$ cat config.mk
export PLATFORM = ihp-sg13g2
export DESIGN_NAME = nn_dense_layer_seq
export DESIGN_NICKNAME = d
export VERILOG_FILES = /design/src/rtl/nn_dense_layer_seq.sv
export SDC_FILE = /design/constraint.sdc
export NUM_CORES = 1
export LEC_CHECK = 0
export ABC_AREA = 0
export BUFFER_PORTS_ARGS = -buffer_cell sg13g2_buf_1
export CELL_PAD_IN_SITES_DETAIL_PLACEMENT = 1
export CELL_PAD_IN_SITES_GLOBAL_PLACEMENT = 1
export CORE_ASPECT_RATIO = 0.9
export CORE_MARGIN = 25
export CORE_UTILIZATION = 40
export DETAILED_ROUTE_END_ITERATION = 16
export PLACE_DENSITY_LB_ADDON = 0.1
export SYNTH_ARGS = -nofsm -noshare
export SYNTH_HDL_FRONTEND = slang
export SYNTH_SLANG_ARGS = --single-unit
$ cat constraint.sdc
create_clock -name clk -period 13.5 [get_ports clk]
set_clock_uncertainty 0.15 [all_clocks]
set_input_delay 1.35 -clock clk [delete_from_list [all_inputs] [get_ports clk]]
set_output_delay 1.35 -clock clk [all_outputs]
set_load 0.01 [all_outputs]
$ cat src/rtl/nn_dense_layer_seq.sv
//-----------------------------------------------------------------------------
// nn_dense_layer_seq
//
// Time-multiplexed fully-connected layer. A feature vector of N_IN unsigned
// beats is buffered, then a single shared multiply-accumulate walks every
// output neuron, fetching its weights from an external synchronous ROM.
// Each neuron result is arithmetically shifted, saturated and offered on a
// valid/ready output port before the next neuron starts.
//
// Optional build macro:
//   NN_DENSE_RELU_EN  - negative results are clamped to 0 (ReLU), so
//                       out_data is always non-negative.
//
// Ports:
//   clk, rst_n          clock, asynchronous active-low reset
//   in_valid/in_ready   feature beat handshake, in_data = feature i
//   w_rd, w_addr        weight ROM read strobe and address (j*N_IN + k)
//   w_data              weight returned one cycle after w_rd
//   out_valid/out_ready result handshake
//   out_data, out_idx   saturated result and its neuron index
//   busy                high while computing or emitting
//-----------------------------------------------------------------------------
// state   | meaning
// --------+-------------------------------------------------------------
// LOAD    | accepting feature beats into the feature buffer
// COMPUTE | N_IN+1 cycles: ROM reads on 0..N_IN-1, MACs on 1..N_IN
// EMIT    | result for neuron j held on the output until accepted
//-----------------------------------------------------------------------------
`timescale 1ns/1ps

module nn_dense_layer_seq #(
    parameter int N_IN  = 36,
    parameter int N_OUT = 10,
    parameter int IN_W  = 9,
    parameter int W_W   = 8,
    parameter int ACC_W = 24,
    parameter int OUT_W = 11,
    parameter int SHIFT = 0,
    parameter int WA_W  = 9
) (
    input  logic                     clk,
    input  logic                     rst_n,
    input  logic                     in_valid,
    output logic                     in_ready,
    input  logic [IN_W-1:0]          in_data,
    output logic [WA_W-1:0]          w_addr,
    output logic                     w_rd,
    input  logic [W_W-1:0]           w_data,
    output logic                     out_valid,
    input  logic                     out_ready,
    output logic [OUT_W-1:0]         out_data,
    output logic [$clog2(N_OUT)-1:0] out_idx,
    output logic                     busy
);

    localparam int I_W = (N_IN > 1) ? $clog2(N_IN) : 1;
    localparam int K_W = $clog2(N_IN + 1);
    localparam int J_W = $clog2(N_OUT);
    localparam int P_W = IN_W + W_W + 1;

    localparam logic signed [ACC_W-1:0] SAT_MAX = ACC_W'((2 ** (OUT_W - 1)) - 1);
    // Two's complement: ~MAX == -MAX-1 == -2^(OUT_W-1)
    localparam logic signed [ACC_W-1:0] SAT_MIN = ~SAT_MAX;

    typedef enum logic [1:0] {
        ST_LOAD    = 2'd0,
        ST_COMPUTE = 2'd1,
        ST_EMIT    = 2'd2
    } state_t;

    state_t state, state_nxt;

    logic [I_W-1:0]          i_cnt;
    logic [K_W-1:0]          k_cnt;
    logic [J_W-1:0]          j_cnt;
    logic [WA_W-1:0]         w_base;
    logic signed [ACC_W-1:0] acc;
    logic [IN_W-1:0]         feat_mem [N_IN];

    logic                    in_fire;
    logic                    last_beat;
    logic                    last_k;
    logic                    last_j;
    logic [I_W-1:0]          k_idx;
    logic [IN_W-1:0]         feat_sel;
    logic signed [P_W-1:0]   prod;
    logic signed [ACC_W-1:0] prod_ext;
    logic signed [ACC_W-1:0] acc_sh;
    logic [OUT_W-1:0]        sat_val;

    assign in_fire   = in_valid && (state == ST_LOAD);
    assign last_beat = in_fire && (i_cnt == I_W'(N_IN - 1));
    assign last_k    = (k_cnt == K_W'(N_IN));
    assign last_j    = (j_cnt == J_W'(N_OUT - 1));

    //-------------------------------------------------------------------------
    // State register
    //-------------------------------------------------------------------------
    always_ff @(posedge clk or negedge rst_n) begin
        if (!rst_n) begin
            state <= ST_LOAD;
        end else begin
            state <= state_nxt;
        end
    end

    //-------------------------------------------------------------------------
    // Next state and handshake outputs
    //-------------------------------------------------------------------------
    always_comb begin
        state_nxt = state;
        in_ready  = 1'b0;
        out_valid = 1'b0;
        w_rd      = 1'b0;
        busy      = 1'b1;
        case (state)
            ST_LOAD: begin
                in_ready = 1'b1;
                busy     = 1'b0;
                if (last_beat) begin
                    state_nxt = ST_COMPUTE;
                end
            end
            ST_COMPUTE: begin
                // Last cycle only consumes the final weight, no new read.
                w_rd = !last_k;
                if (last_k) begin
                    state_nxt = ST_EMIT;
                end
            end
            ST_EMIT: begin
                out_valid = 1'b1;
                if (out_ready) begin
                    state_nxt = last_j ? ST_LOAD : ST_COMPUTE;
                end
            end
            default: begin
                state_nxt = ST_LOAD;
            end
        endcase
    end

    // w_base tracks j*N_IN so no multiplier is needed for the address.
    assign w_addr  = w_rd ? (w_base + WA_W'(k_cnt)) : '0;
    assign out_idx = j_cnt;

    //-------------------------------------------------------------------------
    // MAC datapath: weight read on cycle k-1 pairs with feature k-1 on cycle k
    //-------------------------------------------------------------------------
    always_comb begin
        k_idx    = '0;
        if (k_cnt != '0) begin
            k_idx = I_W'(k_cnt - 1'b1);
        end
        feat_sel = feat_mem[k_idx];
        prod     = P_W'($signed({1'b0, feat_sel})) * P_W'($signed(w_data));
        prod_ext = {{(ACC_W - P_W){prod[P_W-1]}}, prod};
    end

    //-------------------------------------------------------------------------
    // Output shift and saturation
    //-------------------------------------------------------------------------
    always_comb begin
        acc_sh  = acc >>> SHIFT;
        sat_val = acc_sh[OUT_W-1:0];
`ifdef NN_DENSE_RELU_EN
        if (acc_sh[ACC_W-1]) begin
            sat_val = '0;
        end else if (acc_sh > SAT_MAX) begin
            sat_val = SAT_MAX[OUT_W-1:0];
        end
`else
        if (acc_sh > SAT_MAX) begin
            sat_val = SAT_MAX[OUT_W-1:0];
        end else if (acc_sh < SAT_MIN) begin
            sat_val = SAT_MIN[OUT_W-1:0];
        end
`endif
    end

    always_comb begin
        out_data = '0;
        if (state == ST_EMIT) begin
            out_data = sat_val;
        end
    end

    //-------------------------------------------------------------------------
    // Counters and accumulator
    //-------------------------------------------------------------------------
    always_ff @(posedge clk or negedge rst_n) begin
        if (!rst_n) begin
            i_cnt  <= '0;
            k_cnt  <= '0;
            j_cnt  <= '0;
            w_base <= '0;
            acc    <= '0;
        end else begin
            case (state)
                ST_LOAD: begin
                    if (in_fire) begin
                        if (last_beat) begin
                            i_cnt  <= '0;
                            k_cnt  <= '0;
                            j_cnt  <= '0;
                            w_base <= '0;
                            acc    <= '0;
                        end else begin
                            i_cnt <= i_cnt + 1'b1;
                        end
                    end
                end
                ST_COMPUTE: begin
                    if (k_cnt != '0) begin
                        acc <= acc + prod_ext;
                    end
                    k_cnt <= last_k ? '0 : (k_cnt + 1'b1);
                end
                ST_EMIT: begin
                    // Backpressure: everything frozen until out_ready.
                    if (out_ready) begin
                        acc <= '0;
                        if (last_j) begin
                            j_cnt  <= '0;
                            w_base <= '0;
                        end else begin
                            j_cnt  <= j_cnt + 1'b1;
                            w_base <= w_base + WA_W'(N_IN);
                        end
                    end
                end
                default: begin
                end
            endcase
        end
    end

    //-------------------------------------------------------------------------
    // Feature buffer, contents are don't-care after reset
    //-------------------------------------------------------------------------
    always_ff @(posedge clk) begin
        if (in_fire) begin
            feat_mem[i_cnt] <= in_data;
        end
    end

endmodule

Word-level counts from Yosys, hierarchy flattened. Memories as Yosys holds them, arrays and structs flattened. Cells that the tools add are included.

Output and inout bits: 28. Register bits: 51. Bits of input ports: 21. Word-level logic and storage cells: 76. Memory bits (writable): 324. Memories kept: 1.

Memory list: feat_mem (depth 36, bits a word 9, rd ports 1, clocked after memory_dff 0, write ports 1, line 78) `logic [IN_W-1:0] feat_mem [N_IN];`.

Add/sub/neg operators: 7. $lt $le $gt $ge: 2. Mux-type cells: 36. Multiply operators: 1. Reductions and logical operators: 13. Equality and inequality tests: 10.

Operators by type and width (number): $mux 24 (4); $pmux 24 s3 (1); $mux 9 (5); $mux 11 (3); $mux 6 (5); $add 24x18->24 (1); $gt 24x11->1 const B (1); $lt 24x11->1 const B (1); $mul 10x8->18 (1); $pmux 9 s2 (1); $mux 4 (4); $add 6x1->6 const B (2); $eq 6x6->1 const B (2); $pmux 6 s2 (1); $ne 2x2->1 const B (5); $add 9x6->9 (1); $add 9x6->9 const B (1); $pmux 4 s2 (1); $mux 1 (7); $mux 2 (3); $pmux 2 s3 (1); $reduce_and 3->1 (2); $reduce_bool 6->1 (1); $sub 6x1->6 const B (1); 12 further kinds (14).

Logic depth before layout (Yosys ltp). Gate-level depths: netlist (run 1). An unclocked memory read counts as a cell.

Word-level depth: 7. Gate-level depth with buffers: 36. Gate-level depth less buffers: 25.

Least setup slack after synthesis (run 1). Ideal clock, no wire load.

Kind: input -> register. Start: in w_data[6]. End: reg acc[22]. Setup time: 0.119 ns. Buffers on the path: 2. Data required time: 13.231 ns. Slack: 8.862 ns. Arrival time: 4.369 ns. Stages: 23. Path through: buf_1 inv_1 a21oi_1 a22oi_1 and2_1 nor4_2 a221oi_1 or4_1 a21o_1 or3_2 and2_2 buf_8 xnor2_1 a221oi_1 a22oi_1 a22oi_1 a21oi_2 a21o_2 nand3_1 a221oi_1 mux2_2 a21o_1 a21o_1.

Longest elaborated chain between the ends: 4.

RTL lines: start: declaration (line 48) `input logic [W_W-1:0] w_data,`; $mul 10x8->18 (line 156) `prod = P_W'($signed({1'b0, feat_sel})) * P_W'($signed(w_data));`; $add 24x18->24 (line 215) `acc <= acc + prod_ext;`; $mux 24 (line 214) `if (k_cnt != '0) begin`; $pmux 24 s3 (line 199) `case (state)`; end signal: assignment (line 215); end: declaration (line 77) `logic signed [ACC_W-1:0] acc;`.

Every way passes these cells. The select of a mux whose other input is x is not followed. A chain may end at the register's enable or synchronous reset.

Final worst setup path (run 1).
Start: reg k_cnt[1]. End: reg acc[22].

Longest elaborated chain between the ends: 7. Elaborated cells between the ends (all ways): 10. Classes of those cells: add/sub (2); mul (1); eq/ne (1); mux (3); reduce/logical (2); memory (1).

RTL lines: start: declaration (line 74) `logic [K_W-1:0] k_cnt;`; start signal: assignment (line 217) `k_cnt <= last_k ? '0 : (k_cnt + 1'b1);`; $sub 6x1->6 or $reduce_bool 6->1 (tied branches) (line 153, 152, 214); $mux 6 (line 152) `if (k_cnt != '0) begin`; $mem_v2 36x9; $mul 10x8->18 (line 156); $add 24x18->24 (line 215); $mux 24 (line 214); $pmux 24 s3 (line 199).

Several ways; a longest one is shown, not always the timed one. The select of a mux whose other input is x is not followed.

==> results of run 1 <==
[worst reg2reg max path: cells and delay by family (launching register included)]
family / cells / stage delay, ps
XOR/XNOR: 4 / 790
AO/OA/AOI/OAI: 12 / 2560
buffers and inverters: 6 / 1570
flip-flops: 1 / 270
AND/OR/NAND/NOR: 6 / 770
multiplexers: 2 / 480
[cells by family after synthesis]
logic type | Yosys count | synth area share [%]
simple gates | 873 | 17.0
compound gates | 596 | 13.9
buf+inv | 480 | 8.75
flops | 373 | 40.6
mux | 372 | 15.5
xor+xnor | 133 | 4.29
other cells | 1 | 0.0161
[cells in the final DEF, fill, tap and decap left out, types with 21 or more instances in the layout]
| cell | n |
|---|---|
| mux2_1 | 359 |
| inv_1 | 137 |
| buf_1 | 285 |
| xnor2_1 | 103 |
| nor2_1 | 201 |
| nand3_1 | 97 |
| xor2_1 | 30 |
| o21ai_1 | 251 |
| buf_16 | 57 |
| nor2b_1 | 26 |
| and3_1 | 21 |
| and2_1 | 55 |
| nor3_1 | 63 |
| a21o_1 | 58 |
| a22oi_1 | 59 |
| or2_1 | 38 |
| a221oi_1 | 85 |
| nand2b_1 | 48 |
| a21oi_1 | 135 |
| dfrbpq_1 | 373 |
| nand2_1 | 217 |
| tiehi | 324 |
[state kept, by name, summed over array words and instances, names as in the netlist]
register	flops
acc	24
out_idx	4
w_base	7
k_cnt	6
state	2
i_cnt	6
feat_mem	324
[layer usage]
layer / GRT usage (%) / vias to the layer above / wire [um]
Metal1: - / 10400 / -
Metal2: 22.6 / 10100 / 57600
Metal3: 19.3 / 517 / 61700
Metal4: 0.423 / 28 / 4040
Metal5: 0.0203 / - / 385
[cell usage after synthesis (2+ instances only)]
cell type,instances,area share (%)
mux4_1,10,0.85
mux2_1,359,14
mux2_2,3,0.13
nor2_2,3,0.073
nand4_1,20,0.48
a22oi_1,59,1.4
dfrbpq_1,373,41
nand2b_1,48,0.97
buf_4,30,0.97
a21o_1,58,1.6
nor4_2,5,0.24
and2_1,55,1.1
nand2_1,217,3.5
and4_1,7,0.23
and3_1,21,0.59
xnor2_1,103,3.3
a21oi_2,7,0.23
nor4_1,20,0.48
nor3_2,5,0.18
buf_1,230,3.7
a21oi_1,135,2.7
nand3_1,97,2.0
a221oi_1,85,2.7
buf_2,62,1.3
xor2_1,30,0.97
or2_1,38,0.77
buf_16,2,0.20
nand3b_1,13,0.37
inv_1,137,1.7
nor2_1,201,3.2
or4_1,10,0.32
nor3_1,63,1.3
or3_1,20,0.56
buf_8,18,0.94
nand2_2,2,0.048
o21ai_1,251,5.1
nor2b_1,26,0.52
[stage by stage]
step / utilization (%) / instances
3_5_place_dp: 41.7 / 3094
3_3_place_gp: 41.7 / 3094
2_1_floorplan: - / 3151
5_1_grt: 44.1 / 3152
4_1_cts: 44.1 / 3152
6_report: 44.1 / 3152
[how the worst max path moves through the flow]
stage / cells after the start / endpoint / from / slack [ps]
2_1_floorplan: 23 / acc[22] / w_data[6] / 8860
3_5_place_dp: 30 / acc[22] / k_cnt[1] / 6900
5_1_grt: 30 / acc[22] / k_cnt[1] / 6320
3_3_place_gp: 30 / acc[22] / k_cnt[1] / 7070
6_report: 30 / acc[22] / k_cnt[1] / 6800
4_1_cts: 30 / acc[22] / k_cnt[1] / 6890
[layout make-up]
type                            instances  share of cell area (%)
Timing Repair Buffer                  285                    4.24
Tie cell                              324                    4.82
Sequential cell                       373                    37.4
Clock buffer                           58                    5.35
Multi-Input combinational cell       1974                    46.6
Inverter                              138                    1.54
==> results.py, run 1 <==
metrics = {
    "synthesis": {
        "syn_area_per_cell_um2": 15.9,
        "yosys_warnings": 1,
        "ys.flop_type": "dfrbpq_1",
        "ys_ff_latch": 373,
        "syn_area_um2": 45000,
        "syn-instance-count": 2828,
        "ys_seq_area_share_pct": 40.6,
        "synth.distinct_cells": 42,
    },
    "clocking": {
        "clk_latency_ps": 290,
        "cts_resized": 0,
        "cts.sinks": 373,
        "cts_setup_buffers": 0,
        "path_clk_slew_ps": 30,
        "clockBufferDepth": 3,
        "cts_buffers": 56,
        "cts_tree": "done",
        "root_buffer": "buf_16",
        "ctsHtreeMaxLevel": 3,
        "postCtsHoldBufs": 0,
    },
    "floorplanning": {
        "die_x_um": 403,
        "die_h_um": 368,
        "core-area_um2": 111000,
        "initial_core_util_pct": 40.6,
        "ios": 49,
        "rows": 83,
        "nWellTaps": 0,
        "die_area_um2": 149000,
    },
    "global_route": {
        "grt_max_degree": 9,
        "first_global_vias": 22400,
        "antenna_found_initial": 0,
        "grt_overflow": 0,
        "track_usage_pct": 10.5,
        "grt_pass1_wl_um": 180000,
    },
    "final_layout": {
        "drive_gt1_share_pct": 2.76,
        "layout.nets": 3173,
        "fillerInstances": 7604,
        "regArea_um2": 18300,
        "final_area_um2": 48800,
        "multi_input_area_um2": 22800,
        "n_antenna_cell": 0,
        "syn2layout_area_growth_pct": 8.54,
    },
    "drt": {
        "first_pass_iters": 4,
        "ant_nets": 0,
        "via_per_inst": 6.66,
        "route.final.wire_length_um": 124000,
        "drc_errors": 0,
        "route.vias.total": 21000,
        "wl_per_cell_um": 39.2,
        "drtIter0Drc": 1126,
    },
    "sta": {
        "slew_headroom_pct": 66.5,
        "slew_viol_final": 0,
        "drv_fanout": 0,
        "rsz0062_at_grt": "false",
        "fin_crit_sh_pct": 49.6,
        "setup_viol_count_final": 0,
        "fin_hold_ws_ps": 163,
        "maxClockFrequency_mhz": 149,
        "timing.final.ws_setup_ps": 6800,
        "finalSetupTns_ps": 0,
        "worst_pin_slew_ps": 841,
        "period_minus_slack_ps": 6700,
        "hold_viol": 0,
    },
    "worst_hold_path": {
        "holdCritStartpoint": "i_cnt[0]",
        "hold_depth": 1,
        "min_path_type": "flop to flop",
        "hold_end": "i_cnt[0]",
    },
    "worst_setup_path": {
        "r2r-start": "k_cnt[1]",
        "critPathKind": "flop to flop",
        "reg2reg_depth": 30,
        "cp_max_fo": 8,
        "critPathTopFamily": "compound AO/OA/AOI/OAI gates",
        "required_ps": 13530,
        "crit_top_cell": "buf_1",
        "r2r-end": "acc[22]",
        "ff2ff_setup_slack_ps": 6800,
        "cp-start-kind": "flop",
        "critPathSlowestCell": "o21ai_1",
        "cp_slowest_stage_delay_ps": 380,
        "end_kind": "flop",
        "arrival_ps": 6730,
        "worst-path-buf-inv": 6,
    },
    "placement": {
        "gp_congestion": 0.533,
        "hpwl_um": 99000,
        "io_buffers": 48,
        "dp_slack_ps": 6900,
        "dpl_cell_area_um2": 46200,
    },
    "run_status": {
        "status": "finished, final reports clean",
    },
    "job": {
        "max-cap-violations": 0,
    },
}
Power of run 1 is not shown: default switching activity piles up to over one toggle a cycle in this logic, so the estimate is an artifact.
==> run 2: changes to the inputs <==
- ABC_AREA: 0 -> 1
- clock period: 13.5 -> 6.9 ns (I/O delays scaled with it)
==> run 2 against run 1 <==
  * Sequential share of layout area rose by 2.4 points
  * Global-route usage is 1.3 points lower
  * First-iteration DRC count down 27%
  * Via count down 3.4%
  * Wire length decreased by 19%
  * Count of clock-buffer cells in the layout is the same
  * Critical path depth up 18
  * Synthesized area down 7.7%
  * Hold slack worse by 28 ps
  * Sequential cell count unchanged
==> results.py, run 2 <==
metrics = {
    "run_status": {
        "status": "finished, final reports clean",
    },
    "floorplanning": {
        "nWellTaps": 0,
        "die_x_um": 390,
        "initial_core_util_pct": 40.5,
        "die_area_um2": 139000,
        "rows": 80,
        "core-area_um2": 102000,
        "die_h_um": 356,
        "ios": 49,
    },
    "drt": {
        "wl_per_cell_um": 28.8,
        "drc_errors": 0,
        "via_per_inst": 5.85,
        "route.final.wire_length_um": 99900,
        "drtIter0Drc": 824,
        "ant_nets": 0,
        "first_pass_iters": 5,
        "route.vias.total": 20300,
    },
    "clocking": {
        "cts_buffers": 56,
        "cts_tree": "done",
        "cts.sinks": 373,
        "clk_latency_ps": 290,
        "ctsHtreeMaxLevel": 3,
        "postCtsHoldBufs": 0,
        "cts_resized": 0,
        "path_clk_slew_ps": 30,
        "root_buffer": "buf_16",
        "clockBufferDepth": 3,
        "cts_setup_buffers": 0,
    },
    "sta": {
        "period_minus_slack_ps": 5990,
        "finalSetupTns_ps": 0,
        "slew_viol_final": 0,
        "slew_headroom_pct": 68.8,
        "worst_pin_slew_ps": 782,
        "fin_crit_sh_pct": 86.8,
        "maxClockFrequency_mhz": 167,
        "rsz0062_at_grt": "false",
        "drv_fanout": 0,
        "fin_hold_ws_ps": 135,
        "setup_viol_count_final": 0,
        "hold_viol": 0,
    },
    "worst_setup_path": {
        "crit_top_cell": "nand3_1",
        "cp_max_fo": 8,
        "required_ps": 6920,
        "critPathSlowestCell": "nand2_1",
        "critPathKind": "flop to flop",
        "end_kind": "flop",
        "arrival_ps": 6010,
        "cp-start-kind": "flop",
        "cp_slowest_stage_delay_ps": 290,
    },
    "synthesis": {
        "synth.distinct_cells": 35,
        "yosys_warnings": 1,
        "yosys.area.top_type": "dfrbpq_1",
        "synthTopCellsByArea": "dfrbpq_1 44%, nand2_1 11%, o21ai_1 9.5%, nand3_1 5.6%, nand2b_1 4.2%",
        "syn-instance-count": 3038,
        "muxShareOfSynthArea_pct": 0.0437,
        "synthXorXnorAreaFrac_pct": 4.13,
        "ys_seq_area_share_pct": 44.0,
        "synth_top_area_share_pct": 44.0,
        "ys_ff_latch": 373,
        "ys.flop_type": "dfrbpq_1",
        "ys_top_cells_by_count": "634 x nand2_1, 433 x o21ai_1, 373 x dfrbpq_1",
        "synth_comb_area_leader": "simple AND/OR/NAND/NOR gates",
        "synth_compound_area_share_pct": 13.6,
        "yosysMostFrequentCell": "nand2_1",
        "yosys.area_share.simple_pct": 28.8,
        "syn_area_per_cell_um2": 13.7,
        "syn_area_um2": 41500,
    },
    "global_route": {
        "first_global_vias": 21800,
        "track_usage_pct": 9.25,
        "grt_pass1_wl_um": 153000,
        "grt_max_degree": 9,
        "grt_overflow": 0,
        "antenna_found_initial": 0,
    },
    "placement": {
        "io_buffers": 48,
        "hpwl_um": 79000,
        "gp_congestion": 0.483,
    },
    "final_layout": {
        "syn2layout_area_growth_pct": 10.5,
        "largest_register_ffs": 324,
        "drive_gt1_share_pct": 3.72,
        "layout.nets": 3486,
        "reg.largest.list": "feat_mem x324, acc x24, w_base x7",
        "n_antenna_cell": 0,
        "final_cell_mix": "634 x nand2_1, 433 x o21ai_1, 373 x dfrbpq_1",
        "layout.cells.most_common": "nand2_1",
        "regMostFlops": "feat_mem",
    },
    "job": {
        "max-cap-violations": 0,
    },
    "worst_hold_path": {
        "min_path_type": "flop to flop",
    },
}
==> run 2: cell types whose count changed after synthesis, moves of 84 or more <==
| cell | change |
|---|---|
| a221oi_1 | -84 |
| nand2_1 | +417 |
| nand2b_1 | +146 |
| nand3_1 | +158 |
| mux2_1 | -358 |
| o21ai_1 | +182 |
==> run 2: per-stage QoR <==
stage	instances	utilization (%)	worst slack, ps	area [um^2]
floorplan	3361	-	2660	43800
global placement	3407	42.2	1140	43300
detailed placement	3407	42.2	957	43300
CTS	3465	44.8	944	45900
global route	3465	44.8	249	45900
finish	3465	44.8	911	45900
==> run 2: critical path, delay by kind of cell (launching register included) <==
kind,cells,cell delay (ps)
flip-flops,1,180
buffers and inverters,7,1150
AND/OR/NAND/NOR,39,4100
AO/OA/AOI/OAI,2,250
==> run 2: cell type report <==
type,count,area [um^2]
timing repair buffer,288,2090
multi-input combinational,2200,19300
tie,324,2350
clock buffer,58,2610
inverter,222,1220
sequential,373,18300
fill,7467,56600
==> run 2: final timing paths <==
check,from,to,slack (ps),cells after the start
min reg2reg,feat_mem[26][4],feat_mem[26][4],130,2
max,k_cnt[0],acc[22],910,48
max in group asynchronous,rst_n,acc[0],5150,4
min in group asynchronous,rst_n,k_cnt[3],610,1
min,feat_mem[26][4],feat_mem[26][4],130,2
max reg2reg,k_cnt[0],acc[22],910,48
==> run 2: cells by family after synthesis <==
group,count (synthesis)
buf+inv,464
simple gates,1467
xor+xnor,118
compound gates,614
mux,1
other cells,1
flops,373
==> run 2: layer usage <==
metal   vias up  track usage, %  wire length [um]
Metal5        -               0                31
Metal3      206            16.5             48500
Metal4        2          0.0332              1310
Metal1    10600               -                 -
Metal2     9479            20.8             50100
Power of run 2 is left out for the same reason.
==> run 3: changes to the inputs <==
- clock period: 6.9 -> 5.7 ns (I/O delays scaled with it)
==> run 3 against run 2 <==
  * Sequential cell count did not move
  * Wire length rose by 0.21%
  * Worst setup slack got worse by 510 ps
  * Global-route usage barely moved
  * Non-clock buffer count rose by 47
  * Cell count rose by 1.4%
  * Register-to-register slack got worse by 510 ps
==> results.py, run 3 (same netlist as run 2, synthesis figures left out) <==
metrics = {
    "global_route": {
        "antenna_found_initial": 0,
        "grt_max_degree": 9,
        "track_usage_pct": 9.20,
        "grt_overflow": 0,
        "top_usage_layer": "Metal2",
        "use_metal3_pct": 16.3,
        "grt_pass1_wl_um": 152000,
        "first_global_vias": 21600,
        "metal4_usage_pct": 0.241,
        "use_metal2_pct": 20.6,
    },
    "final_layout": {
        "final_cell_mix": "627 x nand2_1, 433 x o21ai_1, 373 x dfrbpq_1",
        "layout.cells.most_common": "nand2_1",
        "regMostFlops": "feat_mem",
        "drive_gt1_share_pct": 5.52,
        "syn2layout_area_growth_pct": 12.1,
        "reg.largest.list": "feat_mem x324, acc x24, w_base x7",
        "fillerInstances": 7481,
        "largest_register_ffs": 324,
        "layout.nets": 3533,
        "n_antenna_cell": 0,
    },
    "drt": {
        "route.final.wire_length_um": 100000,
        "drc_errors": 0,
        "first_pass_iters": 4,
        "wl_per_cell_um": 28.5,
        "via_per_inst": 5.80,
        "drtIter0Drc": 872,
        "route.vias.total": 20400,
        "ant_nets": 0,
    },
    "clocking": {
        "ctsHtreeMaxLevel": 3,
        "cts_tree": "done",
        "path_clk_slew_ps": 30,
        "cts.sinks": 373,
        "postCtsHoldBufs": 0,
        "clk_latency_ps": 290,
        "root_buffer": "buf_16",
        "clockBufferDepth": 3,
        "cts_buffers": 56,
    },
    "worst_setup_path": {
        "critPathTopFamily": "simple AND/OR/NAND/NOR gates",
        "arrival_ps": 5320,
        "cp_max_fo": 8,
        "worst-path-buf-inv": 9,
        "cp-start-kind": "flop",
        "crit_top_cell": "nand2_1",
        "end_kind": "flop",
        "critPathSlowestCell": "dfrbpq_1",
        "critPathKind": "flop to flop",
        "required_ps": 5730,
        "cp_slowest_stage_delay_ps": 230,
    },
    "floorplanning": {
        "die_area_um2": 139000,
        "core-area_um2": 102000,
        "nWellTaps": 0,
        "die_x_um": 390,
        "initial_core_util_pct": 40.5,
        "rows": 80,
        "die_h_um": 356,
        "ios": 49,
    },
    "placement": {
        "hpwl_um": 79500,
        "gp_congestion": 0.496,
        "io_buffers": 48,
    },
    "worst_hold_path": {
        "min_path_type": "flop to flop",
    },
    "sta": {
        "period_minus_slack_ps": 5300,
        "hold_viol": 0,
        "finalSetupTns_ps": 0,
        "worst_pin_slew_ps": 643,
        "slew_viol_final": 0,
        "maxClockFrequency_mhz": 189,
        "slew_headroom_pct": 74.3,
        "setup_viol_count_final": 0,
        "drv_fanout": 0,
        "fin_crit_sh_pct": 92.9,
    },
    "run_status": {
        "status": "finished, final reports clean",
    },
    "job": {
        "max-cap-violations": 0,
    },
}
run 3: layout make-up:
type | count | area (um^2) | share of cell area [%]
multi-input cells | 2200 | 19400 | 41.7
flip-flops and latches | 373 | 18300 | 39.3
repair buffers | 335 | 2670 | 5.75
clock buffers | 58 | 2610 | 5.61
tie cells | 324 | 2350 | 5.06
inverters | 222 | 1220 | 2.63
run 3: worst reg2reg max path: cells and delay by family (launching register included):
family                 cells  stage delay, ps
DFF                        1             230
and+or+nand+nor           38            3360
AOI/OAI and AO/OA          3             410
buffers and inverters      9            1050
run 3: worst paths after layout:
kind,start,to,slack [ps],cells past startpoint
setup / recovery,k_cnt[0],acc[22],400,50
hold / removal,feat_mem[12][8],feat_mem[12][8],140,2
setup reg to reg,k_cnt[0],acc[22],400,50
hold reg to reg,feat_mem[12][8],feat_mem[12][8],140,2
max in group asynchronous,rst_n,acc[18],3910,5
min in group asynchronous,rst_n,k_cnt[4],440,1
run 3: repair_timing:
| item | 4_1_cts | 5_1_grt |
|---|---|---|
| cloned | 0 | 0 |
| hold endpoints to repair | 0 | 0 |
| setup buffers | 0 | 32 |
| pin swaps | 0 | 26 |
| resized for setup | 1 | 34 |
| setup endpoints to repair | 2 | 9 |
run 3: through the flow:
| stage | hold WS, ps | utilization, % | instances | worst slack [ps] | instance area, um^2 |
|---|---|---|---|---|---|
| 3_5_place_dp | 129 | 42.4 | 3422 | 38.3 | 43500 |
| 6_report | 136 | 45.4 | 3512 | 403 | 46500 |
| 3_3_place_gp | 125 | 42.4 | 3422 | 243 | 43500 |
| 4_1_cts | 138 | 45.0 | 3480 | 62.0 | 46100 |
| 2_1_floorplan | 116 | - | 3361 | 1460 | 43800 |
| 5_1_grt | 149 | 45.4 | 3512 | -96.1 | 46500 |
run 3: per-layer routing:
metal,up-vias,routed length [um]
Metal1,10700,-
Metal2,9472,50400
Metal3,211,48200
Metal4,0,1500
Metal5,-,0
Power of run 3 is left out for the same reason.
